[src/rtl/dram_cmd_sequencer_pkg.sv]
// Shared timing constants, command/state encodings and the address decode
// for the DDR5 command sequencer.
package dram_cmd_sequencer_pkg;

    localparam int ADDR_WIDTH = 36;

    // DIMM timing, in command-clock cycles
    localparam int TRCD   = 39;
    localparam int TCAS   = 40;
    localparam int TCWL   = 38;
    localparam int TBURST = 8;
    localparam int TWR    = 72;
    localparam int TRP    = 39;

    typedef enum logic [2:0] {
        CMD_ACT0 = 3'd0,
        CMD_ACT1 = 3'd1,
        CMD_RD0  = 3'd2,
        CMD_RD1  = 3'd3,
        CMD_WR0  = 3'd4,
        CMD_WR1  = 3'd5,
        CMD_PRE  = 3'd6
    } dram_cmd_e;

    typedef enum logic [1:0] {
        OP_READ    = 2'd0,
        OP_WRITE   = 2'd1,
        OP_IFETCH  = 2'd2,
        OP_ILLEGAL = 2'd3
    } req_op_e;

    typedef enum logic [3:0] {
        S_IDLE      = 4'd0,
        S_ACT0      = 4'd1,
        S_ACT1      = 4'd2,
        S_WAIT_RCD  = 4'd3,
        S_CAS0      = 4'd4,
        S_CAS1      = 4'd5,
        S_WAIT_DATA = 4'd6,
        S_PRE       = 4'd7,
        S_WAIT_RP   = 4'd8
    } seq_state_e;

    typedef struct packed {
        logic        ch;
        logic [2:0]  bg;
        logic [1:0]  bank;
        logic [15:0] row;
        logic [9:0]  col;
    } dram_addr_t;

    // Split a physical address into DIMM coordinates
    function automatic dram_addr_t decode_addr(input logic [ADDR_WIDTH-1:0] addr);
        dram_addr_t d;
        d.ch   = addr[6];
        d.bg   = addr[9:7];
        d.bank = addr[11:10];
        d.row  = addr[33:18];
        d.col  = {addr[17:12], addr[5:2]};
        return d;
    endfunction

    // Flat bank index {ch, bg, bank} used by the open-row table
    function automatic logic [5:0] bank_index(input dram_addr_t d);
        return {d.ch, d.bg, d.bank};
    endfunction

endpackage

[src/rtl/dram_cmd_sequencer_open_row_table.sv]
// Per-bank open-row tracker (64 banks indexed by {ch, bg, bank}).
// Only instantiated when OPEN_PAGE_EN is defined.
module dram_open_row_table (
    input  logic        clk,
    input  logic        rst_n,
    input  logic [5:0]  lookup_idx,
    input  logic [15:0] lookup_row,
    output logic        lookup_hit,
    output logic        lookup_miss,
    output logic        lookup_empty,
    input  logic        set_en,
    input  logic [5:0]  set_idx,
    input  logic [15:0] set_row,
    input  logic        clr_en,
    input  logic [5:0]  clr_idx
);

    logic [63:0] valid_q;
    logic [15:0] row_q [64];

    // Valid bits: set when a row is activated, cleared on precharge or reset
    always_ff @(posedge clk) begin
        if (!rst_n) begin
            valid_q <= '0;
        end else begin
            if (set_en) valid_q[set_idx] <= 1'b1;
            if (clr_en) valid_q[clr_idx] <= 1'b0;
        end
    end

    // Row storage needs no reset; it is qualified by the valid bit
    always_ff @(posedge clk) begin
        if (set_en) row_q[set_idx] <= set_row;
    end

    // Classify the incoming request against the bank's open row
    always_comb begin
        lookup_empty = !valid_q[lookup_idx];
        lookup_hit   = valid_q[lookup_idx] && (row_q[lookup_idx] == lookup_row);
        lookup_miss  = valid_q[lookup_idx] && (row_q[lookup_idx] != lookup_row);
    end

endmodule

[src/rtl/dram_cmd_sequencer.sv]
// DDR5 command sequencer: accepts one request at a time and issues
// ACT -> RD/WR -> PRE with tRCD/tCAS/tCWL/tBURST/tWR/tRP spacing.
// Optional feature macro: OPEN_PAGE_EN (open-page policy with row table).
// Handshake: a request transfers on a rising edge where req_valid and
// req_ready are both 1; req_op/req_addr must stay stable until then.
module dram_cmd_sequencer
    import dram_cmd_sequencer_pkg::*;
#(
    parameter int ADDR_W  = ADDR_WIDTH,
    parameter int T_RCD   = TRCD,
    parameter int T_CAS   = TCAS,
    parameter int T_CWL   = TCWL,
    parameter int T_BURST = TBURST,
    parameter int T_WR    = TWR,
    parameter int T_RP    = TRP,
    parameter int CNT_W   = 8
) (
    input  logic              clk,
    input  logic              rst_n,
    input  logic              req_valid,
    output logic              req_ready,
    input  logic [1:0]        req_op,
    input  logic [ADDR_W-1:0] req_addr,
    output logic              cmd_valid,
    output logic [2:0]        cmd_type,
    output logic              cmd_channel,
    output logic [2:0]        cmd_bg,
    output logic [1:0]        cmd_bank,
    output logic [15:0]       cmd_row,
    output logic [9:0]        cmd_col,
    output logic              done_pulse,
    output logic              err_illegal_op,
    output logic [3:0]        dbg_state
);

    if ((T_CWL + T_BURST + T_WR >= 2**CNT_W) || (T_CAS + T_BURST >= 2**CNT_W) ||
        (T_RCD < 2) || (T_RP < 2) || (ADDR_W != ADDR_WIDTH)) begin : g_bad_cfg
        $error("dram_cmd_sequencer: timing does not fit the wait counter or address width mismatch");
    end

    // A command occupies the cycle at each end of a wait, so each WAIT_*
    // state lasts (delay-1) cycles; the down-counter runs (delay-1)-1 .. 0.
    localparam logic [CNT_W-1:0] LD_RCD = CNT_W'(T_RCD - 2);
    localparam logic [CNT_W-1:0] LD_RD  = CNT_W'(T_CAS + T_BURST - 2);
    localparam logic [CNT_W-1:0] LD_WR  = CNT_W'(T_CWL + T_BURST + T_WR - 2);
    localparam logic [CNT_W-1:0] LD_RP  = CNT_W'(T_RP - 2);

    seq_state_e       state;
    logic [CNT_W-1:0] cnt;
    logic             is_write;
    dram_addr_t       cur;
    dram_addr_t       req_dec;

    assign req_dec     = decode_addr(req_addr);
    assign cmd_channel = cur.ch;
    assign cmd_bg      = cur.bg;
    assign cmd_bank    = cur.bank;
    assign cmd_row     = cur.row;
    assign cmd_col     = cur.col;
    assign dbg_state   = state;

`ifdef OPEN_PAGE_EN
    logic lk_hit;
    logic lk_miss;
    logic lk_empty;

    dram_open_row_table u_row_table (
        .clk          (clk),
        .rst_n        (rst_n),
        .lookup_idx   (bank_index(req_dec)),
        .lookup_row   (req_dec.row),
        .lookup_hit   (lk_hit),
        .lookup_miss  (lk_miss),
        .lookup_empty (lk_empty),
        .set_en       (state == S_ACT1),
        .set_idx      (bank_index(cur)),
        .set_row      (cur.row),
        .clr_en       (state == S_PRE),
        .clr_idx      (bank_index(cur))
    );
`endif

    // Sequencer FSM with registered command/handshake outputs
    always_ff @(posedge clk) begin
        if (!rst_n) begin
            state          <= S_IDLE;
            cnt            <= '0;
            is_write       <= 1'b0;
            cur            <= '0;
            req_ready      <= 1'b0;
            cmd_valid      <= 1'b0;
            cmd_type       <= CMD_ACT0;
            done_pulse     <= 1'b0;
            err_illegal_op <= 1'b0;
        end else begin
            cmd_valid      <= 1'b0;
            done_pulse     <= 1'b0;
            err_illegal_op <= 1'b0;
            unique case (state)
                S_IDLE: begin
                    req_ready <= 1'b1;
                    if (req_valid && req_ready) begin
                        if (req_op == OP_ILLEGAL) begin
                            err_illegal_op <= 1'b1;
                        end else begin
                            req_ready <= 1'b0;
                            cur       <= req_dec;
                            is_write  <= (req_op == OP_WRITE);
                            cmd_valid <= 1'b1;
`ifdef OPEN_PAGE_EN
                            if (lk_hit) begin
                                state    <= S_CAS0;
                                cmd_type <= (req_op == OP_WRITE) ? CMD_WR0 : CMD_RD0;
                            end else if (lk_miss) begin
                                state    <= S_PRE;
                                cmd_type <= CMD_PRE;
                            end else begin
                                state    <= S_ACT0;
                                cmd_type <= CMD_ACT0;
                            end
`else
                            state    <= S_ACT0;
                            cmd_type <= CMD_ACT0;
`endif
                        end
                    end
                end
                S_ACT0: begin
                    state     <= S_ACT1;
                    cmd_valid <= 1'b1;
                    cmd_type  <= CMD_ACT1;
                end
                S_ACT1: begin
                    state <= S_WAIT_RCD;
                    cnt   <= LD_RCD;
                end
                S_WAIT_RCD: begin
                    if (cnt == '0) begin
                        state     <= S_CAS0;
                        cmd_valid <= 1'b1;
                        cmd_type  <= is_write ? CMD_WR0 : CMD_RD0;
                    end else begin
                        cnt <= cnt - 1'b1;
                    end
                end
                S_CAS0: begin
                    state     <= S_CAS1;
                    cmd_valid <= 1'b1;
                    cmd_type  <= is_write ? CMD_WR1 : CMD_RD1;
                end
                S_CAS1: begin
                    state <= S_WAIT_DATA;
                    cnt   <= is_write ? LD_WR : LD_RD;
                end
                S_WAIT_DATA: begin
                    if (cnt == '0) begin
`ifdef OPEN_PAGE_EN
                        // Row stays open for the next request to this bank
                        state      <= S_IDLE;
                        req_ready  <= 1'b1;
                        done_pulse <= 1'b1;
`else
                        state      <= S_PRE;
                        cmd_valid  <= 1'b1;
                        cmd_type   <= CMD_PRE;
`endif
                    end else begin
                        cnt <= cnt - 1'b1;
                    end
                end
                S_PRE: begin
                    state <= S_WAIT_RP;
                    cnt   <= LD_RP;
                end
                S_WAIT_RP: begin
                    if (cnt == '0) begin
`ifdef OPEN_PAGE_EN
                        // Only a row miss precharges; it continues into ACT
                        state      <= S_ACT0;
                        cmd_valid  <= 1'b1;
                        cmd_type   <= CMD_ACT0;
`else
                        state      <= S_IDLE;
                        req_ready  <= 1'b1;
                        done_pulse <= 1'b1;
`endif
                    end else begin
                        cnt <= cnt - 1'b1;
                    end
                end
                default: begin
                    state <= S_IDLE;
                end
            endcase
        end
    end

endmodule
[config.mk]
export PLATFORM = ihp-sg13g2
export DESIGN_NAME = dram_cmd_sequencer
export DESIGN_NICKNAME = d
export VERILOG_FILES = /design/src/rtl/dram_cmd_sequencer_pkg.sv /design/src/rtl/dram_cmd_sequencer_open_row_table.sv /design/src/rtl/dram_cmd_sequencer.sv
export SDC_FILE = /design/constraint.sdc
export NUM_CORES = 1
export LEC_CHECK = 0
export ABC_AREA = 1
export BUFFER_PORTS_ARGS = -buffer_cell sg13g2_buf_4
export CAP_MARGIN = 5
export CORE_ASPECT_RATIO = 0.75
export CORE_MARGIN = 25
export CORE_UTILIZATION = 52
export DETAILED_ROUTE_END_ITERATION = 7
export GPL_TIMING_DRIVEN = 0
export HOLD_SLACK_MARGIN = 0.02
export PLACE_DENSITY = 0.82
export SKIP_CTS_REPAIR_TIMING = 1
export SYNTH_ARGS = -nofsm -noshare
export SYNTH_HDL_FRONTEND = slang
export SYNTH_SLANG_ARGS = --single-unit
[constraint.sdc]
create_clock -name clk -period 1.6 [get_ports clk]
set_input_delay 0.08 -clock clk [delete_from_list [all_inputs] [get_ports clk]]
set_output_delay 0.08 -clock clk [all_outputs]
set_load 0.03 [all_outputs]
==> run metrics, run 1 <==
Die Ht=~130 um; drc violations=0; Die X=around 160 um; most frequent cells in the layout=buf_4 (87), inv_1 (58), dfrbpq_1 (52), tiehi (52), a21oi_1 (44); vias in the first global route=between 2,000 and 2,500; Pwr Density=roughly 650 mW/mm^2; commonest non-fill, non-tap cell in the layout=buf_4; area of the multi-input gates=0.00159 mm^2; vias per cell=5.20; Distinct cells, synth=22; number of H-tree levels=3; DRT Metal2 WL=between 6 and 7 mm; post-synthesis instance area=0.00454 mm^2; post-route setup slack=between 0.08 and 0.09 ns; share of post-route cells with drive strength above 1=a little over a fifth; Final Skew=between 0.009 and 0.01 ns; Area after DPL=~0.0061 mm^2; post-route setup TNS=0 ns; peak supply drop=between 5 and 6 mV; top post-synthesis cells by area=dfrbpq_1 (56%), a21oi_1 (8.8%), o21ai_1 (7.2%); Starting Density=between 50% and 60%; core box area=~0.0085 mm^2; largest net degree at the start of global routing=9; Clock Tree Buf Depth=2; max-fanout violation count=0; CTS tree=done; final design utilization=~80%; worst-margin pin slew=between 0.2 and 0.3 ns; clock transition at the registers of the reported paths=roughly 0.050 ns; drt wl/cell=approximately 24 um; final WL=between 10 and 15 mm; root buffer cell=buf_4; Syn-to-layout area delta=51.9%; final global-route overflow total=0; r2r worst-path depth=11; ANT cells=0; Mapped Avg Cell Area=roughly 15 um^2; final period utilization=between 90% and 100%; 1st-iter DRT viols=between 100 and 150; Min-Delay Startpoint=rst_n; fmax=roughly 0.66 GHz; Max-cap violations=0; placer's final routability congestion estimate=slightly above 0.5; post-route cell area=between 0.006 and 0.007 mm^2; number of synthesized register bits=52; Register-to-Register Setup Slack=roughly 0.09 ns; row count=21; hold crit path type=in2reg; leading area contributor after synthesis=dfrbpq_1; sequential cell area=between 0.002 and 0.003 mm^2; ANT nets after route=0; total CTS buffers=9; Buffers on Ports=roughly 80; CTS Sinks=52; synth warn=1; Setup crit start kind=flip-flop; switching pwr=~1.4 mW; outcome=completed; minimum clock period=1.51 ns; CP max FO=8; slew margin rel.=about 89%; final total power=about 4.5 mW; Worst Hold Endpoint=cmd_col[1]; final setup violation count=0; die area=0.0207 mm^2; initial antenna violation count=0; Ports=between 80 and 90; Worst setup EP type=flip-flop; DP Wirelength=approximately 8.6 mm; Metal3 WL post-DR=between 4 and 5 mm; filler cell count=approximately 330; reg2reg start=dbg_state[0]; combinational fraction of design power=~37%; WL Metal4=423 um; via count=about 2,600; crit path DAT=between 1.5 and 2 ns; Slew Limit Fails=0; Syn Inst Count=roughly 300; placement-stage worst setup slack=-0.00284 ns; Switching Share=between 30% and 40%; first-pass GRT wire length=15.8 mm; part of the power in registers=between 50 and 60%; final hold vios=0; Hold Path Stages=3; tap cells=0; Leak=160 nW; origin of the worst setup path=dbg_state[0]; share of power burned in the clock network=between 10% and 20%; Reg-to-Reg End=cmd_row[0]; WS Path Type=reg2reg; register area share after synthesis=a little under three fifths; total track usage=just under 7%; CP required=approximately 1.7 ns; number of nets in the layout=about 530; Pint=between 3 and 4 mW; DR pass1 iterations=4; post-synth top area share=56.1%; worst skew pair latency=0.23 ns
==> cell type report <==
class	instances	area share [%]
multi-input combinational	181	23.1
clock inverter	4	0.316
inverter	54	4.27
tie	52	5.48
buffer	13	1.50
timing repair buffer	129	26.5
sequential	52	37.0
clock buffer	9	1.90
==> routing by layer <==
layer / vias up / part of all wire (%) / global-route usage [%]
Metal1: 1338 / - / -
Metal2: 1146 / 58 / 17.0
Metal3: 82 / 38 / 11.0
Metal4: 5 / 3.6 / 0
Metal5: - / 0.38 / 0
==> power by group through the flow <==
| stage | clock network [mW] | registers, mW | logic (mW) |
|---|---|---|---|
| after floorplan | 0 | 2.50 | 0.814 |
| after global placement | 0 | 2.33 | 1.46 |
| after detailed placement | 0 | 2.34 | 1.53 |
| after CTS | 0.506 | 2.32 | 1.54 |
| after global routing | 0.556 | 2.35 | 1.81 |
| final | 0.492 | 2.32 | 1.66 |
==> how the worst max path moves through the flow <==
stage | to | slack [ns] | depth (start not counted)
global placement | cmd_type[2] | 0.20 | 7
floorplan | cnt[6] | 0.42 | 7
global route | cmd_row[0] | -0.06 | 11
finish | cmd_row[0] | 0.09 | 11
detailed placement | cnt[6] | -0.003 | 10
CTS | cnt[6] | -0.03 | 10
==> cells in the mapped netlist (all sizes together) <==
cell type and n:
a21o 1, a21oi 44, a22oi 4, and2 1, and3 1, buf 13, dfrbpq 52, inv 54
nand2 37, nand2b 3, nand3 17, nor2 25, nor2b 5, nor3 2, nor4 1, o21ai 36
tiehi 1, xnor2 4
==> state kept, by name, summed over array words and instances, names as in the netlist, 2 cells and up <==
signal / flops
cmd_row: 16
cmd_bank: 2
dbg_state: 4
cmd_col: 10
cmd_bg: 3
cnt: 8
cmd_type: 3
==> cells by family (layout without fill, tap and decap cells) <==
family | after synthesis | count (layout) | share of synthesized area (%)
xor+xnor | 4 | 4 | 1.28
simple gates | 92 | 92 | 16.4
flops | 52 | 52 | 56.1
other cells | 1 | 52 | 0.160
buf+inv | 67 | 209 | 8.76
compound gates | 85 | 85 | 17.2
==> worst max-delay path: stages, from the launching register on <==
cell      delay (ns)
dfrbpq_1        0.21
inv_1           0.09
nand2_1         0.16
nor2_2          0.11
inv_1           0.06
nor2_1          0.09
buf_2           0.10
buf_2           0.12
buf_2           0.11
buf_2           0.14
o21ai_1         0.10
a21oi_1         0.10
==> stage by stage <==
step / instances / hold slack (ns)
floorplan: 352 / 0.170
global placement: 430 / 0.243
detailed placement: 445 / 0.245
CTS: 458 / -0.0130
global route: 494 / 0.0348
finish: 494 / 0.0466
Power figures use the tool's default switching activity.
==> inputs of run 2 (changes only) <==
- PLACE_DENSITY: 0.82 -> 0.91
- REMOVE_ABC_BUFFERS: unset -> 1
==> run 2 against run 1 <==
Compared with the run above:
- clock skew decreased by 0.00056 ns
- the flow now finishes with violations (setup timing)
- design area fell by 0.47%
- wire length is 27% higher
- sequential share of layout area increased by 0.18 points
- critical endpoint is now cnt[3]
==> run metrics, run 2 (synthesis gave the netlist of run 1 again) <==
vias in the first global route=2,391 (was 2,452); final hold vios=0 (unchanged); Slew Limit Fails=0 (unchanged); initial antenna violation count=0 (unchanged); Ports=84 (unchanged); Metal3 Use GR=11.1% (was 11.0%); Finished Layout Cells=492 (was 494); Die X=158 um (unchanged); DP Wirelength=8.85 mm (was 8.57 mm); Placed Instances=442 (was 445); Hold Path Stages=3 (unchanged); root buffer cell=buf_4 (unchanged); Reg-to-Reg End=cnt[3] (was cmd_row[0]); outcome=finished, violations left (was completed); total track usage=7.36% (was 6.86%); WS Path Type=reg2reg (unchanged); core box area=0.00850 mm^2 (unchanged); share of post-route cells with drive strength above 1=20.1% (was 21.3%); CTS Sinks=52 (unchanged); crit-path max cell delay=0.23 ns (was 0.21 ns); final period utilization=102% (was 94.4%); Max-cap violations=0 (unchanged); Metal2 Usage GRT=18.9% (was 17.0%); Setup crit start kind=flip-flop (unchanged); crit path DAT=1.75 ns (was 1.61 ns); area of the multi-input gates=0.00159 mm^2 (unchanged); number of H-tree levels=3 (unchanged); GR peak layer=Metal2 (unchanged); DR pass1 iterations=5 (was 4); fmax=0.610 GHz (was 0.662 GHz); tap cells=0 (unchanged); Die Ht=131 um (unchanged); minimum clock period=1.64 ns (was 1.51 ns); most frequent cells in the layout=buf_4 (89), inv_1 (58), dfrbpq_1 (52), tiehi (52), a21oi_1 (44) (was buf_4 (87), inv_1 (58), dfrbpq_1 (52), tiehi (52), a21oi_1 (44)); final global-route overflow total=0 (unchanged); final WL=15.0 mm (was 11.9 mm); total CTS buffers=9 (unchanged); CTS tree=done (unchanged); Starting Density=53.4% (unchanged); final setup violation count=1 (was 0); via count=3,050 (was 2,571); Clock Tree Buf Depth=2 (unchanged); Buffers on Ports=79 (was 78); hold crit path type=in2reg (unchanged); peak supply drop=30.8 mV (was 5.18 mV); origin of the worst setup path=cnt[0] (was dbg_state[0]); worst-path cell chain=nor2_2 -> nand3_1 -> nor3_2 -> nand3_1 -> nand2_2 -> buf_4 -> nand2_2 -> buf_2 -> nand2_1 -> nand2_1 -> nor2_1 (was inv_1 -> nand2_1 -> nor2_2 -> inv_1 -> nor2_1 -> buf_2 -> buf_2 -> buf_2 -> buf_2 -> o21ai_1 -> a21oi_1); largest net degree at the start of global routing=9 (unchanged); Min-Delay Startpoint=req_addr[27] (was rst_n); r2r worst-path depth=11 (unchanged); worst-margin pin slew=0.306 ns (was 0.288 ns); WP buf/inv=2 (was 6); max reg flops=16 (unchanged); ANT nets after route=0 (unchanged); first-pass GRT wire length=16.9 mm (was 15.8 mm); filler cell count=267 (was 331); vias per cell=6.20 (was 5.20); commonest non-fill, non-tap cell in the layout=buf_4 (unchanged); delay-heaviest family, CP=simple AND/OR/NAND/NOR gates (was buffers and inverters); die area=0.0207 mm^2 (unchanged); Leak=174 nW (was 160 nW); max-fanout violation count=0 (unchanged); Worst setup EP type=flip-flop (unchanged); clock transition at the registers of the reported paths=0.05 ns (about the same); post-route setup slack=-0.0385 ns (was 0.0898 ns); worst skew pair latency=0.24 ns (was 0.23 ns); drt wl/cell=30.5 um (was 24.0 um); slew margin rel.=87.8% (was 88.5%); GR Layer Usage Metal4=0.259% (was 0%); CP max FO=8 (unchanged); number of nets in the layout=531 (was 533); CP Depth=11 (unchanged); final design utilization=80.7% (was 81.1%); Syn-to-layout area delta=51.1% (was 51.9%); sequential cell area=0.00255 mm^2 (unchanged); CP required=1.71 ns (was 1.70 ns); row count=21 (unchanged); reg2reg start=cnt[0] (was dbg_state[0]); placer's final routability congestion estimate=0.547 (was 0.513); final total power=4.67 mW (was 4.48 mW); Pwr Density=681 mW/mm^2 (was 649 mW/mm^2); Final Skew=0.00877 ns (was 0.00934 ns); 1st-iter DRT viols=451 (was 134); ANT cells=0 (unchanged); drc violations=0 (unchanged); failing checks=setup timing; crit path to=cnt[3] (was cmd_row[0]); CP max stage cell=dfrbpq_1 (unchanged); Fin Hold WS=0.0336 ns (was 0.0466 ns); Register-to-Register Setup Slack=-0.04 ns (was 0.09 ns)
[run 2: cell count changes in the layout (fill, tap and decap cells not counted)]
cell	before	now
buf_1	18	24
nand2_1	35	34
buf_2	12	4
nand2_2	2	3
dlygate4sd3_1	34	32
buf_4	87	89
nor2b_1	4	5
nor2b_2	1	0
[run 2: power breakdown]
group          internal (mW)  switching (mW)  total [mW]
Combinational          0.736            1.08        1.82
Sequential              2.17           0.166        2.34
Clock                  0.215           0.297       0.513
Total                   3.13            1.55        4.67
[run 2: worst min-delay path by stage]
stage,to,slack [ns]
detailed placement,cmd_bg[2],0.25
CTS,cmd_col[4],-0.008
floorplan,req_ready,0.17
finish,cmd_row[9],0.03
global route,cmd_row[9],0.02
global placement,cmd_row[14],0.24
[run 2: through the flow]
| step | worst slack (ns) | area [um^2] | TNS (ns) |
|---|---|---|---|
| final | -0.0385 | 6860 | -0.0385 |
| after global routing | -0.136 | 6860 | -1.41 |
| after CTS | -0.0666 | 6280 | -0.101 |
| after detailed placement | -0.0208 | 6130 | -0.0208 |
| after global placement | -1.45 | 5950 | -43.16 |
| after floorplan | -0.944 | 4800 | -27.03 |
[run 2: routing by layer]
metal / wire, um / vias up / share of wire [%]
Metal1: - / 1339 / -
Metal2: 7180 / 1429 / 48
Metal3: 5970 / 276 / 40
Metal4: 1840 / 6 / 12
Metal5: 23 / - / 0.15
[run 2: area by class of cell]
type	count	share of cell area (%)
Clock buffer	9	1.90
Timing Repair Buffer	140	27.6
Multi-Input combinational cell	181	23.2
Clock inverter	4	0.317
Sequential cell	52	37.1
Tie cell	52	5.50
Inverter	54	4.29
[run 2: worst reg2reg max path, stage delays in order, from the launching register on]
cell	delay [ns]
dfrbpq_1	0.23
nor2_2	0.12
nand3_1	0.21
nor3_2	0.18
nand3_1	0.15
nand2_2	0.07
buf_4	0.13
nand2_2	0.06
buf_2	0.13
nand2_1	0.06
nand2_1	0.08
nor2_1	0.09
==> inputs of run 3 (changes only) <==
- PLACE_DENSITY: 0.91 -> unset
- PLACE_DENSITY_LB_ADDON: unset -> 0.12
- SKIP_CTS_REPAIR_TIMING: 1 -> unset
==> run 3 against run 2 <==
Compared with the run above:
- the flow now finishes without violations
- via count shrank 17%
- sequential power is essentially flat
- final cell count shrank 0.41%
- first-iteration DRC count shrank 47%
- register-to-register slack gained 0.15 ns
- global-route usage grew 0.067 points
- critical path type unchanged
==> run metrics, run 3 (synthesis gave the netlist of run 1 again) <==
final period utilization=93.1% (was 102%); worst-path cell chain=nor2_2 -> nand3_1 -> nor3_2 -> nand3_1 -> nand2_2 -> buf_2 -> nand2_2 -> buf_2 -> nand2_1 -> nand2_1 -> nor2_1 (was nor2_2 -> nand3_1 -> nor3_2 -> nand3_1 -> nand2_2 -> buf_4 -> nand2_2 -> buf_2 -> nand2_1 -> nand2_1 -> nor2_1); ANT cells=0 (unchanged); outcome=completed (was finished, violations left); filler cell count=327 (was 267); Slew Limit Fails=0 (unchanged); combinational fraction of design power=37.7% (was 39.0%); post-route setup slack=0.111 ns (was -0.0385 ns); root buffer cell=buf_4 (unchanged); 1st-iter DRT viols=241 (was 451); slew margin rel.=91.8% (was 87.8%); vias in the first global route=2,580 (was 2,391); r2r worst-path depth=11 (unchanged); part of the power in registers=51.3% (was 50.1%); Clock Tree Buf Depth=2 (unchanged); RSZ-0062 raised after global routing=no; final total power=4.53 mW (was 4.67 mW); WS Path Type=reg2reg (unchanged); Metal3 WL post-DR=4.56 mm (was 5.97 mm); Die X=158 um (unchanged); final global-route overflow total=0 (unchanged); CP max FO=8 (unchanged); core box area=0.00850 mm^2 (unchanged); via count=2,530 (was 3,050); crit-path max cell delay=0.23 ns (about the same); Ports=84 (unchanged); fmax=0.671 GHz (was 0.610 GHz); post-route setup TNS=0 ns (was -0.0385 ns); CTS tree=done (unchanged); commonest non-fill, non-tap cell in the layout=buf_4 (unchanged); Area after DPL=0.00610 mm^2 (was 0.00613 mm^2); area of the multi-input gates=0.00161 mm^2 (was 0.00159 mm^2); final WL=11.4 mm (was 15.0 mm); switching pwr=1.40 mW (was 1.55 mW); share of power burned in the clock network=10.9% (was 11.0%); drc violations=0 (unchanged); Buffers on Ports=79 (unchanged); Hold Path Stages=3 (unchanged); total track usage=7.43% (was 7.36%); top layer in use=Metal4 (was Metal5); first-pass GRT wire length=17.2 mm (was 16.9 mm); placement-stage worst setup slack=-0.0321 ns (was -0.0208 ns); peak supply drop=10.5 mV (was 30.8 mV); CTS Sinks=52 (unchanged); vias per cell=5.16 (was 6.20); initial antenna violation count=0 (unchanged); Final Skew=0.00841 ns (was 0.00877 ns); worst skew pair latency=0.24 ns (about the same); max-fanout violation count=0 (unchanged); WL Metal4=238 um (was 1.84 mm); Max-cap violations=0 (unchanged); Die Ht=131 um (unchanged); die area=0.0207 mm^2 (unchanged); CP required=1.70 ns (was 1.71 ns); final hold vios=0 (unchanged); sequential cell area=0.00255 mm^2 (unchanged); most frequent cells in the layout=buf_4 (89), inv_1 (58), dfrbpq_1 (52), tiehi (52), a21oi_1 (44) (unchanged); row count=21 (unchanged); Syn-to-layout area delta=51.7% (was 51.1%); DR pass1 iterations=4 (was 5); Starting Density=53.4% (unchanged); ANT nets after route=0 (unchanged); tap cells=0 (unchanged); minimum clock period=1.49 ns (was 1.64 ns); number of nets in the layout=529 (was 531); crit path DAT=1.59 ns (was 1.75 ns); Setup crit start kind=flip-flop (unchanged); post-route cell area=0.00689 mm^2 (was 0.00686 mm^2); Switching Share=31.0% (was 33.1%); Pwr Density=658 mW/mm^2 (was 681 mW/mm^2); DP Wirelength=8.09 mm (was 8.85 mm); max reg flops=16 (unchanged); clock transition at the registers of the reported paths=0.05 ns (about the same); drt wl/cell=23.3 um (was 30.5 um); placer's final routability congestion estimate=0.564 (was 0.547); hold crit path type=in2reg (unchanged); Leak=160 nW (was 174 nW); Worst setup EP type=flip-flop (unchanged); worst-margin pin slew=0.207 ns (was 0.306 ns); Pint=3.13 mW (about the same); share of post-route cells with drive strength above 1=21.6% (was 20.1%); CP max stage cell=dfrbpq_1 (unchanged); largest net degree at the start of global routing=9 (unchanged); total CTS buffers=9 (unchanged); number of H-tree levels=3 (unchanged); DRT Metal2 WL=6.60 mm (was 7.18 mm); final setup violation count=0 (was 1); final design utilization=81.0% (was 80.7%)
## run 3: cell count changes in the layout (fill, tap and decap cells not counted)
cell	delta
buf_1	-9
buf_2	+5
dlygate4sd3_1	+2
nor2_1	-1
nor2_2	+1
nor4_1	-1
nor4_2	+1
## run 3: power by group through the flow
stage | Sequential, mW | Combinational, mW | Clock [mW]
after floorplan | 2.50 | 0.794 | 0
after detailed placement | 2.34 | 1.52 | 0
after global placement | 2.33 | 1.44 | 0
after CTS | 2.32 | 1.60 | 0.505
after global routing | 2.35 | 1.87 | 0.548
final | 2.33 | 1.71 | 0.495
## run 3: worst max-delay path: cells and delay by family (launching register included)
family / cells / cell delay (ns)
and+or+nand+nor: 9 / 0.87
buffers and inverters: 2 / 0.25
DFF: 1 / 0.23
## run 3: layer usage
layer   vias up  track usage (%)
Metal1     1328                -
Metal4        0           0.0432
Metal5        -                0
Metal2     1150             19.4
Metal3       52             11.1
## run 3: metrics by stage
step	instances	hold WS (ns)
after floorplan	339	0.166
after CTS	486	0.0229
after global routing	490	0.0895
after global placement	418	0.242
final	490	0.0744
after detailed placement	439	0.246
## run 3: cell type report
cell class,instances,share of cell area [%]
Sequential cell,52,37.0
Multi-Input combinational cell,181,23.3
Clock buffer,9,1.90
Clock inverter,4,0.316
Inverter,54,4.27
Timing Repair Buffer,138,27.7
Tie cell,52,5.48
## run 3: repair_timing
item,in CTS,in global routing
hold buffers,33,1
pin swaps,1,4
setup buffers,1,3
endpoints found under the hold margin,32,1
setup endpoints to repair,5,32
gates resized for setup,1,14
## run 3: worst paths after layout
check	to	slack (ns)	startpoint
max	cnt[3]	0.11	cnt[0]
min	is_write	0.07	req_op[0]
max reg2reg	cnt[3]	0.11	cnt[0]
min reg2reg	cnt[7]	0.29	cnt[7]
